File: config.mk
export PLATFORM = ihp-sg13g2
export DESIGN_NAME = fetch_ctrl
export DESIGN_NICKNAME = d
export VERILOG_FILES = /design/src/rtl/fetch_ctrl.sv
export SDC_FILE = /design/constraint.sdc
export NUM_CORES = 1
export LEC_CHECK = 0
export BUFFER_PORTS_ARGS = -buffer_cell sg13g2_buf_2
export CORE_UTILIZATION = 55
export DETAILED_ROUTE_END_ITERATION = 6
export PLACE_DENSITY_LB_ADDON = 0.1
export SLEW_MARGIN = 0
export SYNTH_ARGS = -nofsm -noshare
export SYNTH_HDL_FRONTEND = slang
export SYNTH_SLANG_ARGS = --single-unit
File: constraint.sdc
create_clock -name clock -period 6.38 [get_ports clock]
set_input_delay 1.276 -clock clock [delete_from_list [all_inputs] [get_ports clock]]
set_output_delay 1.276 -clock clock [all_outputs]
set_load 0.02 [all_outputs]
File: src/rtl/fetch_ctrl.sv
// -----------------------------------------------------------------------------
// fetch_ctrl -- instruction fetch controller
//
// Issues one instruction-memory request at a time, holds the returned word for
// decode, and steers the fetch stream on taken branches/jumps from execute.
//
// Optional feature macro: FETCH_MISALIGN_CHECK_EN
//   defined   : a redirect target with redirect_pc[1:0]!=0 is word-aligned
//               before loading and misalign_exc pulses for one cycle.
//   undefined : redirect target loaded as-is, misalign_exc tied low.
//
// Ports
//   clock, reset            : rising-edge clock, async active-high reset
//   redirect_valid/_pc      : taken branch/jump and its target
//   stall                   : decode not ready, held instruction not consumed
//   if_req/if_addr          : fetch request and address to instruction memory
//   if_ack/if_rdata         : memory accept, instruction word valid with ack
//   inst_valid/inst/inst_pc : instruction held for decode and its address
//   misalign_exc            : one-cycle pulse for a misaligned redirect target
// -----------------------------------------------------------------------------
module fetch_ctrl #(
  parameter logic [63:0] RESET_PC = 64'h0000_0000_8000_0000
) (
  input  logic        clock,
  input  logic        reset,
  input  logic        redirect_valid,
  input  logic [63:0] redirect_pc,
  input  logic        stall,
  output logic        if_req,
  output logic [63:0] if_addr,
  input  logic        if_ack,
  input  logic [31:0] if_rdata,
  output logic        inst_valid,
  output logic [31:0] inst,
  output logic [63:0] inst_pc,
  output logic        misalign_exc
);

  typedef enum logic [1:0] {
    S_IDLE = 2'd0,
    S_REQ  = 2'd1,
    S_DROP = 2'd2,
    S_OUT  = 2'd3
  } state_t;

  state_t      r_state;
  state_t      w_next;
  logic [63:0] r_pc;       // address of the request in flight / next request
  logic [63:0] r_tgt;      // redirect target parked while a stale request drains
  logic [31:0] r_inst;
  logic [63:0] r_inst_pc;
  logic [63:0] w_redir_pc;

`ifdef FETCH_MISALIGN_CHECK_EN
  logic r_misalign;

  assign w_redir_pc = {redirect_pc[63:2], 2'b00};

  always_ff @(posedge clock or posedge reset) begin
    if (reset) r_misalign <= 1'b0;
    else       r_misalign <= redirect_valid && (redirect_pc[1:0] != 2'b00);
  end

  assign misalign_exc = r_misalign;
`else
  assign w_redir_pc   = redirect_pc;
  assign misalign_exc = 1'b0;
`endif

  // State register
  always_ff @(posedge clock or posedge reset) begin
    if (reset) r_state <= S_IDLE;
    else       r_state <= w_next;
  end

  // Next-state logic; redirect outranks ack and stall everywhere
  always_comb begin
    w_next = r_state;
    case (r_state)
      S_IDLE: w_next = S_REQ;
      S_REQ: begin
        if (redirect_valid) w_next = if_ack ? S_REQ : S_DROP;
        else if (if_ack)    w_next = S_OUT;
      end
      // The stale request must finish its handshake before the new address
      // goes out; a redirect coincident with that ack becomes the new pc.
      S_DROP: begin
        if (if_ack) w_next = S_REQ;
      end
      S_OUT: begin
        if (redirect_valid || !stall) w_next = S_REQ;
      end
      default: w_next = S_IDLE;
    endcase
  end

  // Output logic
  always_comb begin
    if_req     = 1'b0;
    inst_valid = 1'b0;
    case (r_state)
      S_REQ, S_DROP: if_req     = 1'b1;
      S_OUT:         inst_valid = 1'b1;
      default: ;
    endcase
  end

  assign if_addr = r_pc;
  assign inst    = r_inst;
  assign inst_pc = r_inst_pc;

  // Datapath: pc, parked target, held instruction
  always_ff @(posedge clock or posedge reset) begin
    if (reset) begin
      r_pc      <= RESET_PC;
      r_tgt     <= '0;
      r_inst    <= '0;
      r_inst_pc <= '0;
    end else begin
      case (r_state)
        S_IDLE: begin
          if (redirect_valid) r_pc <= w_redir_pc;
        end
        S_REQ: begin
          if (redirect_valid) begin
            // Keep if_addr steady mid-handshake; park the target instead.
            if (if_ack) r_pc  <= w_redir_pc;
            else        r_tgt <= w_redir_pc;
          end else if (if_ack) begin
            r_inst    <= if_rdata;
            r_inst_pc <= r_pc;
          end
        end
        S_DROP: begin
          if (redirect_valid) begin
            if (if_ack) r_pc  <= w_redir_pc;
            else        r_tgt <= w_redir_pc;
          end else if (if_ack) begin
            r_pc <= r_tgt;
          end
        end
        S_OUT: begin
          if (redirect_valid) r_pc <= w_redir_pc;
          else if (!stall)    r_pc <= r_pc + 64'd4;  // wraps modulo 2^64
        end
        default: ;
      endcase
    end
  end

endmodule

==> out/qor.csv, run 1 <==
metric;value;unit
post-synthesis register bit count;226;
final hold vios;0;
fin. max-slew vios;0;
post-DR wirelength/cell;34.60;um
# DRC;0;
Design Power;0.005476;W
Nets;1501;
crit path launch type;primary input;
Yosys top cell by area;dfrbpq_1;
synthesis-to-finish area growth;18.48;%
Max Cap Viol;0;
pin count of the biggest net entering global routing;9;
Reg clk slew, reported paths;30;ps
CTS sink count;226;
Core Region;37380;um2
Tcrit/Tclk final;0.4785;
# port buffers;262;
Hold/Removal Path Class;flop to flop;
ANT cells;0;
DRT iter0 DRCs;573;
Crit path top cell by count;buf_1;
initial cell density of the core;0.5555;
final wirelength;48.51;mm
Die Ht;229.3;um
clock root cell;buf_8;
share of post-route cells with drive strength above 1;0.2240;
DIE WIDTH;229.3;um
crit-path max cell delay;350;ps
# Taps;0;
Worst Path Required;6540;ps
Peak Freq;327.5;MHz
Top delay family on crit path;buffers and inverters;
Clock Tree Buf Depth;3;
worst-path cell chain;buf_2 -> buf_1 -> buf_1 -> o21ai_1 -> a22oi_1 -> buf_1 -> buf_1 -> buf_1 -> a221oi_1 -> a21o_1 -> a22oi_1;
Synth Cell Area;20770;um2
CTS tree;built;
First-pass DRT Iterations;5;
Worst Path Buf+Inv;6;
P per Cell Area;222.6;nW/um2
first-pass GRT wire length;73.02;mm
min Tclk post-route;3053;ps
Worst-Skew Late Latency;290;ps
top-count cell post-synth;dfrbpq_1;
All-Layer GR Usage;0.1189;
syn nets;1192;
total gr overflow;0;
Antenna Nets Post-Route;0;
post-synthesis instance total;1091;
maximum VDD drop;2.965;mV
Synth area leaders;dfrbpq_1 53%, mux2_1 14%, o21ai_1 4.4%;
sequential share of the synthesized area;0.5332;
Leak;976.2;nW
Synth top cells by count;226 x dfrbpq_1, 159 x mux2_1, 100 x o21ai_1;
CP arrival;3210;ps
DP Wirelength;38.23;mm
CP max-delay cell;a22oi_1;
critical path capture point type;flop;
RSZ-0062 raised after global routing;no;
hold_ws;293.3;ps
Post-CTS Hold Buffers;0;
max-fanout violation count;0;
Max FO, Critical Path;8;
initial antenna violation count;0;
Vias/cell;6.766;
kind of critical path;primary input to flop;
Cell variety after synth;35;
row count;51;
slew margin rel.;0.8115;
DR vias;9486;
final setup fails;0;
clk_skew;8.826;ps
status;finished, final reports clean;
Final Core Density;0.6582;
num ports;264;
Post-CTS Repair Setup Buffers;0;
vias in the first global route;9936;
die footprint;52590;um2
worst slew pin tran;472.6;ps
YS warnings;1;
top_reg_cell synth;dfrbpq_1;
share of the synthesized area in the top cell type;0.5332;
post-CTS resize count;0;
Mean Syn Cell Area;19.04;um2
RD Place Congestion;0.5274;
Setup TNS Final;0;ps
H-tree lvl count;3;
Num CTS Buffers;38;
[per-layer routing]
layer,GRT usage,wire (um),vias to the layer above
Metal5,0,84,-
Metal4,0.0006639,1324,8
Metal3,0.2037,23150,224
Metal2,0.2777,23950,4508
Metal1,-,-,4746
[registers in the layout, indices dropped and copies added (netlist names)]
name / count
if_addr: 64
inst_pc: 64
r_tgt: 64
inst: 32
r_state: 2
[through the flow]
step	setup WS (ps)	instance area, um2	std cells
floorplan	1072	20770	1091
CTS	3406	24610	1402
global placement	3203	22900	1360
finish	3327	24610	1402
global route	3222	24610	1402
detailed placement	3092	22900	1360
[cells in the final DEF, fill, tap and decap left out, drive strengths merged, types with 21 or more instances in the layout]
cell,count
nor3,24
a22oi,42
nor2,42
nand2,63
o21ai,100
nand3,33
buf,431
mux2,160
and2,21
dfrbpq,226
nand4,22
inv,39
a221oi,45
a21oi,50
[report_power, final]
part	internal (W)	total, W	switching (W)
logic	0.000562	0.00124	0.000678
clock network	0.000853	0.00129	0.000433
registers	0.00265	0.00295	0.000301
total	0.00406	0.00548	0.00141
[worst register-to-register path, delay by kind of cell (launching register included)]
kind	cells	stage delay [ps]
AO/OA/AOI/OAI	4	700
AND/OR/NAND/NOR	1	140
flip-flops	1	200
buffers and inverters	6	1220
[logic make-up (layout without fill, tap and decap cells)]
logic type,Yosys count,in the layout,synth area share
AO/OA/AOI/OAI,252,252,0.1281
buffers and inverters,159,470,0.06658
flip-flops,226,226,0.5332
multiplexers,160,160,0.1399
other,1,1,0.0003495
AND/OR/NAND/NOR,293,293,0.1319
[worst paths after layout]
check	slack [ps]	cells past startpoint	to	start
worst max-delay path	3330	11	if_addr[26]$_DFFE_PP0P_	if_ack
worst min-delay path	290	2	r_tgt[44]$_DFFE_PP0P_	r_tgt[44]$_DFFE_PP0P_
worst max register to register	3990	11	if_addr[26]$_DFFE_PP0P_	r_state[1]$_DFFE_PP0P_
worst min register to register	290	2	r_tgt[44]$_DFFE_PP0P_	r_tgt[44]$_DFFE_PP0P_
max in group asynchronous	3780	7	r_tgt[13]$_DFFE_PP0P_	reset
min in group asynchronous	1480	3	inst_pc[47]$_DFFE_PP0P_	reset
[cell type report]
class                      count  area [um2]
fill                        1769       12780
sequential                   226       11070
timing repair buffer         389        3299
clock buffer                  42        1709
multi-input combinational    705        8306
inverter                      39       212.3
tie                            1       7.258
(Power assumes the default switching activity.)
==> run 2: changes to the inputs <==
--- a/config.mk
+++ b/config.mk
@@ -5,6 +5,7 @@
 export SDC_FILE = /design/constraint.sdc
 export NUM_CORES = 1
 export LEC_CHECK = 0
+export ABC_AREA = 1
 export BUFFER_PORTS_ARGS = -buffer_cell sg13g2_buf_2
 export CORE_UTILIZATION = 55
 export DETAILED_ROUTE_END_ITERATION = 6
==> constraint.sdc (replaced) <==
create_clock -name clock -period 2.84 [get_ports clock]
set_input_delay 0.568 -clock clock [delete_from_list [all_inputs] [get_ports clock]]
set_output_delay 0.568 -clock clock [all_outputs]
set_load 0.02 [all_outputs]
==> run 2 against run 1 <==
Compared with the run above:
- largest cell class unchanged
- combinational power rose to 3.4 times the previous value
- final area rose by 0.80%
- the run now ends with setup timing unresolved
- count of clock-buffer cells in the layout did not move
==> out/qor.csv, run 2 <==
metric;value;unit;change
setup slack at placement;-26.21;ps;was 3092 ps
synthesis-to-finish area growth;25.99;%;was 18.48%
failing checks;setup timing;;
critical path capture point type;flop;;unchanged
# Taps;0;;unchanged
Top delay family on crit path;simple AND/OR/NAND/NOR gates;;was buffers and inverters
final hold vios;0;;unchanged
slew margin rel.;0.8551;;was 0.8115
share of the synthesized area in the top cell type;0.5625;;was 0.5332
Post-CTS Hold Buffers;0;;unchanged
pin count of the biggest net entering global routing;9;;unchanged
Tcrit/Tclk final;1.031;;
DRT iter0 DRCs;612;;was 573
row count;49;;was 51
RR Startpoint;if_addr[4]$_DFFE_PP0P_;;was r_state[1]$_DFFE_PP0P_
Critical Path End;if_addr[63]$_DFFE_PP0P_;;was if_addr[26]$_DFFE_PP0P_
final wirelength;48.72;mm;was 48.51 mm
Inst Count DP;1506;;was 1360
min Tclk post-route;2927;ps;
Final Core Density;0.7098;;was 0.6582
RSZ-0062 raised after global routing;yes;;was no
hold_ws;287.5;ps;was 293.3 ps
CTS tree;built;;unchanged
most common cell after layout, fill and taps aside;buf_2;;unchanged
YS warnings;1;;unchanged
post-synthesis register bit count;226;;unchanged
Comb power frac;0.295;;was 0.227
Nets;1681;;was 1501
H-tree lvl count;3;;unchanged
Synth area leaders;dfrbpq_1 56%, o21ai_1 7.5%, mux2_1 6.5%;;was dfrbpq_1 53%, mux2_1 14%, o21ai_1 4.4%
Setup crit start;if_addr[4]$_DFFE_PP0P_;;was if_ack
Synth Cell Area;19680;um2;was 20770 um2
die footprint;50260;um2;was 52590 um2
First-pass DRT Iterations;5;;unchanged
# port buffers;262;;unchanged
syn nets;1259;;was 1192
Core Region;34940;um2;was 37380 um2
Antenna Nets Post-Route;0;;unchanged
Hold/Removal Path Class;flop to flop;;unchanged
Switch Pwr;0.004214;W;was 0.001412 W
total gr overflow;0;;unchanged
All-Layer GR Usage;0.1233;;was 0.1189
Worst Path Required;3010;ps;was 6540 ps
crit-path max cell delay;200;ps;was 350 ps
Die Ht;224.2;um;was 229.3 um
post-route setup slack;-86.87;ps;was 3327 ps
fin. max-slew vios;0;;unchanged
Yosys top cell by area;dfrbpq_1;;unchanged
P per Cell Area;568.7;nW/um2;was 222.6 nW/um2
Fill cells;1643;;was 1769
max-fanout violation count;0;;unchanged
Peak Freq;341.7;MHz;
top-count cell post-synth;dfrbpq_1;;unchanged
Max Cap Viol;0;;unchanged
maximum VDD drop;10.17;mV;was 2.965 mV
# DRC;0;;unchanged
Synth top cells by count;226 x dfrbpq_1, 162 x o21ai_1, 161 x nand2_1;;was 226 x dfrbpq_1, 159 x mux2_1, 100 x o21ai_1
post-route insts no fill;1582;;was 1402
Num CTS Buffers;38;;unchanged
initial antenna violation count;0;;unchanged
worst-path cell chain;inv_4 -> nor3_2 -> nand4_1 -> nor3_2 -> nand4_1 -> nor3_2 -> nand4_1 -> nor3_2 -> nand4_1 -> nor3_2 -> buf_1 -> nand4_1 -> nor3_2 -> nand3_1 -> buf_4 -> nor3_2 -> nand2_2 -> nand2_2 -> nand3_1 -> a21oi_2;;was buf_2 -> buf_1 -> buf_1 -> o21ai_1 -> a22oi_1 -> buf_1 -> buf_1 -> buf_1 -> a221oi_1 -> a21o_1 -> a22oi_1
DP Wirelength;38.32;mm;was 38.23 mm
CP max-delay cell;dfrbpq_2;;was a22oi_1
Clock Tree Buf Depth;3;;unchanged
Levels on crit path;20;;was 11
first-pass GRT wire length;72.48;mm;was 73.02 mm
Pint;0.009891;W;was 0.004063 W
final setup fails;16;;was 0
DR vias;9952;;was 9486
RD Place Congestion;0.5967;;was 0.5274
Worst Path Buf+Inv;3;;was 6
ANT cells;0;;unchanged
Cell variety after synth;29;;was 35
commonest cells after routing, fill and taps aside;271 x buf_2, 222 x dfrbpq_1, 175 x buf_1;;was 262 x buf_2, 226 x dfrbpq_1, 159 x mux2_1
share of post-route cells with drive strength above 1;0.2276;;was 0.2240
vias in the first global route;10180;;was 9936
clock group share of total power;0.204;;was 0.235
CTS sink count;226;;unchanged
Switching Share;0.2987;;was 0.2579
Vias/cell;6.291;;was 6.766
CP arrival;3090;ps;was 3210 ps
r2r endpoint;if_addr[63]$_DFFE_PP0P_;;was if_addr[26]$_DFFE_PP0P_
clock root cell;buf_8;;unchanged
worst slew pin tran;363.4;ps;was 472.6 ps
Worst Reg-to-Reg Cells;20;;was 11
crit path launch type;flop;;was primary input
Reg clk slew, reported paths;30;ps;about the same
sequential share of the synthesized area;0.5625;;was 0.5332
Max FO, Critical Path;4;;was 8
DIE WIDTH;224.2;um;was 229.3 um
initial cell density of the core;0.5634;;was 0.5555
clk_skew;10.79;ps;was 8.826 ps
Crit path top cell by count;nor3_2;;was buf_1
kind of critical path;flop to flop;;was primary input to flop
part of the power in registers;0.501;;was 0.538
status;complete, but fails checks;;was finished, final reports clean
post-DR wirelength/cell;30.80;um;was 34.60 um
Worst-Skew Late Latency;290;ps;about the same
Leak;804.9;nW;was 976.2 nW
Mean Syn Cell Area;17.00;um2;was 19.04 um2
flop-to-flop setup slack;-90;ps;was 3990 ps
top_reg_cell synth;dfrbpq_1;;unchanged
num ports;264;;unchanged
post-synthesis instance total;1158;;was 1091
==> run 2: worst min path at each step <==
stage	start	end	slack, ps	depth (start not counted)
after global routing	r_tgt[61]$_DFFE_PP0P_	r_tgt[61]$_DFFE_PP0P_	300	2
after detailed placement	inst_pc[26]$_DFFE_PP0P_	inst_pc[26]$_DFFE_PP0P_	280	2
final	inst_pc[11]$_DFFE_PP0P_	inst_pc[11]$_DFFE_PP0P_	290	2
after floorplan	r_tgt[0]$_DFFE_PP0P_	r_tgt[0]$_DFFE_PP0P_	270	2
after global placement	r_tgt[0]$_DFFE_PP0P_	r_tgt[0]$_DFFE_PP0P_	280	2
after CTS	inst_pc[13]$_DFFE_PP0P_	inst_pc[13]$_DFFE_PP0P_	290	2
==> run 2: cell type report <==
type	count	area, um2	area share
Sequential cell	226	11080	0.4467
Inverter	131	747.5	0.03014
Clock buffer	42	1709	0.06891
Tie cell	1	7.258	0.0002926
Multi-Input combinational cell	731	7430	0.2996
Timing Repair Buffer	451	3828	0.1544
==> run 2: layer usage <==
metal   share of wire  wire [um]  up-vias  GRT usage
Metal3           0.49      23650      228     0.2156
Metal5        0.00060         29        -          0
Metal2           0.49      23870     4711     0.2841
Metal1              -          -     5009          -
Metal4          0.024       1173        4          0
==> run 2: power by group through the flow <==
stage | Sequential, W | Combinational [W] | Clock (W)
after detailed placement | 0.00706 | 0.00410 | 0
after floorplan | 0.00749 | 0.00190 | 0
after global placement | 0.00703 | 0.00405 | 0
final | 0.00706 | 0.00416 | 0.00288
after CTS | 0.00704 | 0.00412 | 0.00288
after global routing | 0.00718 | 0.00453 | 0.00300
==> run 2: worst register-to-register path, stage by stage, from the launching register on <==
cell	delay, ps
dfrbpq_2	200
inv_4	40
nor3_2	130
nand4_1	190
nor3_2	140
nand4_1	200
nor3_2	140
nand4_1	200
nor3_2	190
nand4_1	190
nor3_2	170
buf_1	100
nand4_1	180
nor3_2	160
nand3_1	110
buf_4	100
nor3_2	100
nand2_2	70
nand2_2	30
nand3_1	80
a21oi_2	60
==> run 2: logic make-up after synthesis <==
family,count (synthesis),share of synthesized area
simple gates,324,0.1335
mux,72,0.06647
other cells,1,0.0003687
compound gates,332,0.1722
xor+xnor,3,0.002212
flops,226,0.5625
buf+inv,200,0.06278
==> run 2: timing repair <==
| item | 4_1_cts | 5_1_grt |
|---|---|---|
| setup buffers | 3 | 31 |
| resized for setup | 1 | 35 |
| cloned | 0 | 0 |
| pin swaps | 4 | 30 |
| endpoints found under the setup margin | 9 | 26 |
==> run 2: through the flow <==
step / total power [W] / setup TNS [ps] / instance area [um2]
after floorplan: 0.009397 / 0 / 19690
after global placement: 0.01108 / 0 / 22690
after detailed placement: 0.01116 / -48.56 / 22690
after CTS: 0.01405 / -10.04 / 24440
after global routing: 0.01471 / -5467 / 24800
final: 0.01411 / -753.4 / 24800
==> run 3: changes to the inputs <==
--- a/config.mk
+++ b/config.mk
@@ -7,9 +7,9 @@
 export LEC_CHECK = 0
 export ABC_AREA = 1
 export BUFFER_PORTS_ARGS = -buffer_cell sg13g2_buf_2
-export CORE_UTILIZATION = 55
+export CORE_UTILIZATION = 45
 export DETAILED_ROUTE_END_ITERATION = 6
-export PLACE_DENSITY_LB_ADDON = 0.1
+export PLACE_DENSITY = 0.69
 export SLEW_MARGIN = 0
 export SYNTH_ARGS = -nofsm -noshare
 export SYNTH_HDL_FRONTEND = slang
==> run 3 against run 2 <==
Compared with the run above:
- the flow now finishes without violations
- global-route usage down 1.6 points
- combinational power about the same
- worst hold slack worse by 2.2 ps
- fmax up 3.7%
- utilization down 13 points
- flip-flop and latch count unchanged
- non-clock buffer count down 7
- wire length up 2.6%
- register-to-register slack better by 100 ps
- worst setup slack better by 100 ps
- critical path type unchanged
- largest cell class unchanged
- largest power group unchanged
- highest routed layer unchanged
==> out/qor.csv, run 3 (synthesized netlist as in run 2, its figures left out) <==
metric;value;unit;change
status;finished, final reports clean;;was complete, but fails checks
final setup fails;0;;was 16
Leak;1281;nW;was 804.9 nW
area of the multi-input gates;7392;um2;was 7430 um2
Worst Path Required;3000;ps;was 3010 ps
most common cell after layout, fill and taps aside;buf_2;;unchanged
vias in the first global route;10130;;was 10.18k
Final Cell Area;24680;um2;was 24800 um2
# port buffers;262;;unchanged
CTS sink count;226;;unchanged
DR vias;9819;;was 9952
sequential cell area;11080;um2;unchanged
kind of critical path;flop to flop;;unchanged
initial antenna violation count;0;;unchanged
maximum VDD drop;13.62;mV;was 10.17 mV
max-fanout violation count;0;;unchanged
Switching Share;0.2990;;was 0.2987
share of post-route cells with drive strength above 1;0.2248;;was 0.2276
Clock Tree Buf Depth;3;;unchanged
final hold vios;0;;unchanged
Inst Count DP;1505;;was 1506
crit path launch type;flop;;unchanged
Fill cells;2287;;was 1643
Antenna Nets Post-Route;0;;unchanged
Peak Freq;354.4;MHz;was 341.7 MHz
initial cell density of the core;0.4619;;was 0.5634
fin. max-slew vios;0;;unchanged
post-route insts no fill;1575;;was 1582
Switch Pwr;0.004226;W;was 0.004214 W
final wirelength;50.01;mm;was 48.72 mm
Comb power frac;0.296;;was 0.295
Max Cap Viol;0;;unchanged
pin count of the biggest net entering global routing;9;;unchanged
total gr overflow;0;;unchanged
All-Layer GR Usage;0.1076;;was 0.1233
row count;54;;was 49
min Tclk post-route;2822;ps;was 2927 ps
slew margin rel.;0.8634;;was 0.8551
H-tree lvl count;3;;unchanged
# Taps;0;;unchanged
DP Wirelength;39.82;mm;was 38.32 mm
critical path capture point type;flop;;unchanged
ANT cells;0;;unchanged
num ports;264;;unchanged
Tcrit/Tclk final;0.9937;;was 1.031
Die Ht;244.2;um;was 224.2 um
part of the power in registers;0.500;;was 0.501
placed inst area;22700;um2;was 22690 um2
clock root cell;buf_8;;unchanged
DRT iter0 DRCs;711;;was 612
P per Cell Area;572.7;nW/um2;was 568.7 nW/um2
Reg clk slew, reported paths;30;ps;about the same
synthesis-to-finish area growth;25.38;%;was 25.99%
# DRC;0;;unchanged
first-pass GRT wire length;73.82;mm;was 72.48 mm
Post-CTS Hold Buffers;0;;unchanged
Pint;0.009907;W;was 0.009891 W
post-DR wirelength/cell;31.75;um;was 30.80 um
die footprint;59610;um2;was 50260 um2
Core Region;42620;um2;was 34940 um2
worst slew pin tran;342.6;ps;was 363.4 ps
RSZ-0062 raised after global routing;yes;;unchanged
DIE WIDTH;244.2;um;was 224.2 um
Worst-Skew Late Latency;290;ps;about the same
clock group share of total power;0.204;;about the same
Num CTS Buffers;38;;unchanged
Max FO, Critical Path;7;;was 4
First-pass DRT Iterations;5;;unchanged
commonest cells after routing, fill and taps aside;280 x buf_2, 222 x dfrbpq_1, 162 x o21ai_1;;was 271 x buf_2, 222 x dfrbpq_1, 175 x buf_1
clk_skew;9.264;ps;was 10.79 ps
Hold/Removal Path Class;flop to flop;;unchanged
Nets;1674;;was 1681
RD Place Congestion;0.5060;;was 0.5967
CP arrival;2990;ps;was 3090 ps
Vias/cell;6.234;;was 6.291
CTS tree;built;;unchanged
==> run 3: cell count changes in the layout (fill, tap and decap cells not counted) <==
cell / previous run / this run
a21oi_1: 43 / 46
a21oi_2: 4 / 1
buf_1: 175 / 161
buf_2: 271 / 280
buf_8: 12 / 10
inv_1: 122 / 126
inv_2: 6 / 2
inv_4: 2 / 3
inv_8: 1 / 0
nand2_1: 153 / 159
nand2_2: 11 / 5
==> run 3: metal layers <==
metal | vias to the layer above | wire, um | track usage
Metal5 | - | 44 | 0
Metal1 | 5013 | - | -
Metal4 | 4 | 800 | 0.0002924
Metal2 | 4625 | 25000 | 0.2500
Metal3 | 177 | 24160 | 0.1855
==> run 3: power by group through the flow <==
stage | Sequential [W] | Clock, W | Combinational, W
6_report | 0.00707 | 0.00288 | 0.00418
2_1_floorplan | 0.00749 | 0 | 0.00190
4_1_cts | 0.00706 | 0.00290 | 0.00417
3_5_place_dp | 0.00708 | 0 | 0.00415
3_3_place_gp | 0.00705 | 0 | 0.00410
5_1_grt | 0.00719 | 0.00301 | 0.00460
==> run 3: repair_timing <==
action,in CTS,in global routing
setup endpoints to repair,7,25
setup buffers,2,26
pin swaps,2,6
gates resized for setup,0,16
==> run 3: worst paths after layout <==
path                                        startpoint                      end  slack [ps]  cells past startpoint
worst max-delay path            if_addr[3]$_DFFE_PP0P_  if_addr[60]$_DFFE_PP0P_          20                     23
worst min-delay path              r_tgt[1]$_DFFE_PP0P_     r_tgt[1]$_DFFE_PP0P_         290                      2
worst max register to register  if_addr[3]$_DFFE_PP0P_  if_addr[60]$_DFFE_PP0P_          20                     23
worst min register to register    r_tgt[1]$_DFFE_PP0P_     r_tgt[1]$_DFFE_PP0P_         290                      2
max in group asynchronous                        reset  inst_pc[46]$_DFFE_PP0P_        1430                      6
min in group asynchronous                        reset    r_tgt[63]$_DFFE_PP0P_         540                      2
==> run 3: stage by stage <==
stage	worst slack, ps	TNS (ps)	utilization	total power [W]	hold slack (ps)
floorplan	62.18	0	-	0.009397	265.8
global placement	45.36	0	0.5325	0.01115	276.8
detailed placement	-62.51	-157.2	0.5325	0.01123	278.9
CTS	-2.364	-2.364	0.5731	0.01413	287.6
global route	-243.1	-2808	0.5791	0.01480	302.0
finish	18.02	0	0.5791	0.01413	285.2
==> run 3: cell type report <==
type / count / area share
Multi-Input combinational cell: 731 / 0.2995
Sequential cell: 226 / 0.4489
Tie cell: 1 / 0.0002941
Inverter: 131 / 0.02970
Timing Repair Buffer: 444 / 0.1524
Clock buffer: 42 / 0.06925
==> run 3: worst max-delay path: stages, from the launching register on <==
cell	delay [ps]
dfrbpq_2	180
nand2_2	70
nor3_2	120
nand4_1	160
nor3_2	120
nand4_1	190
nor3_2	120
nand4_1	180
nor3_2	170
buf_2	130
nand2_2	50
nor2_2	60
nand3_1	120
nor3_2	110
nand4_1	110
buf_4	110
nor3_2	120
buf_2	130
buf_8	80
buf_2	80
nand4_1	80
nand3_1	70
nand2_1	60
a21oi_1	70
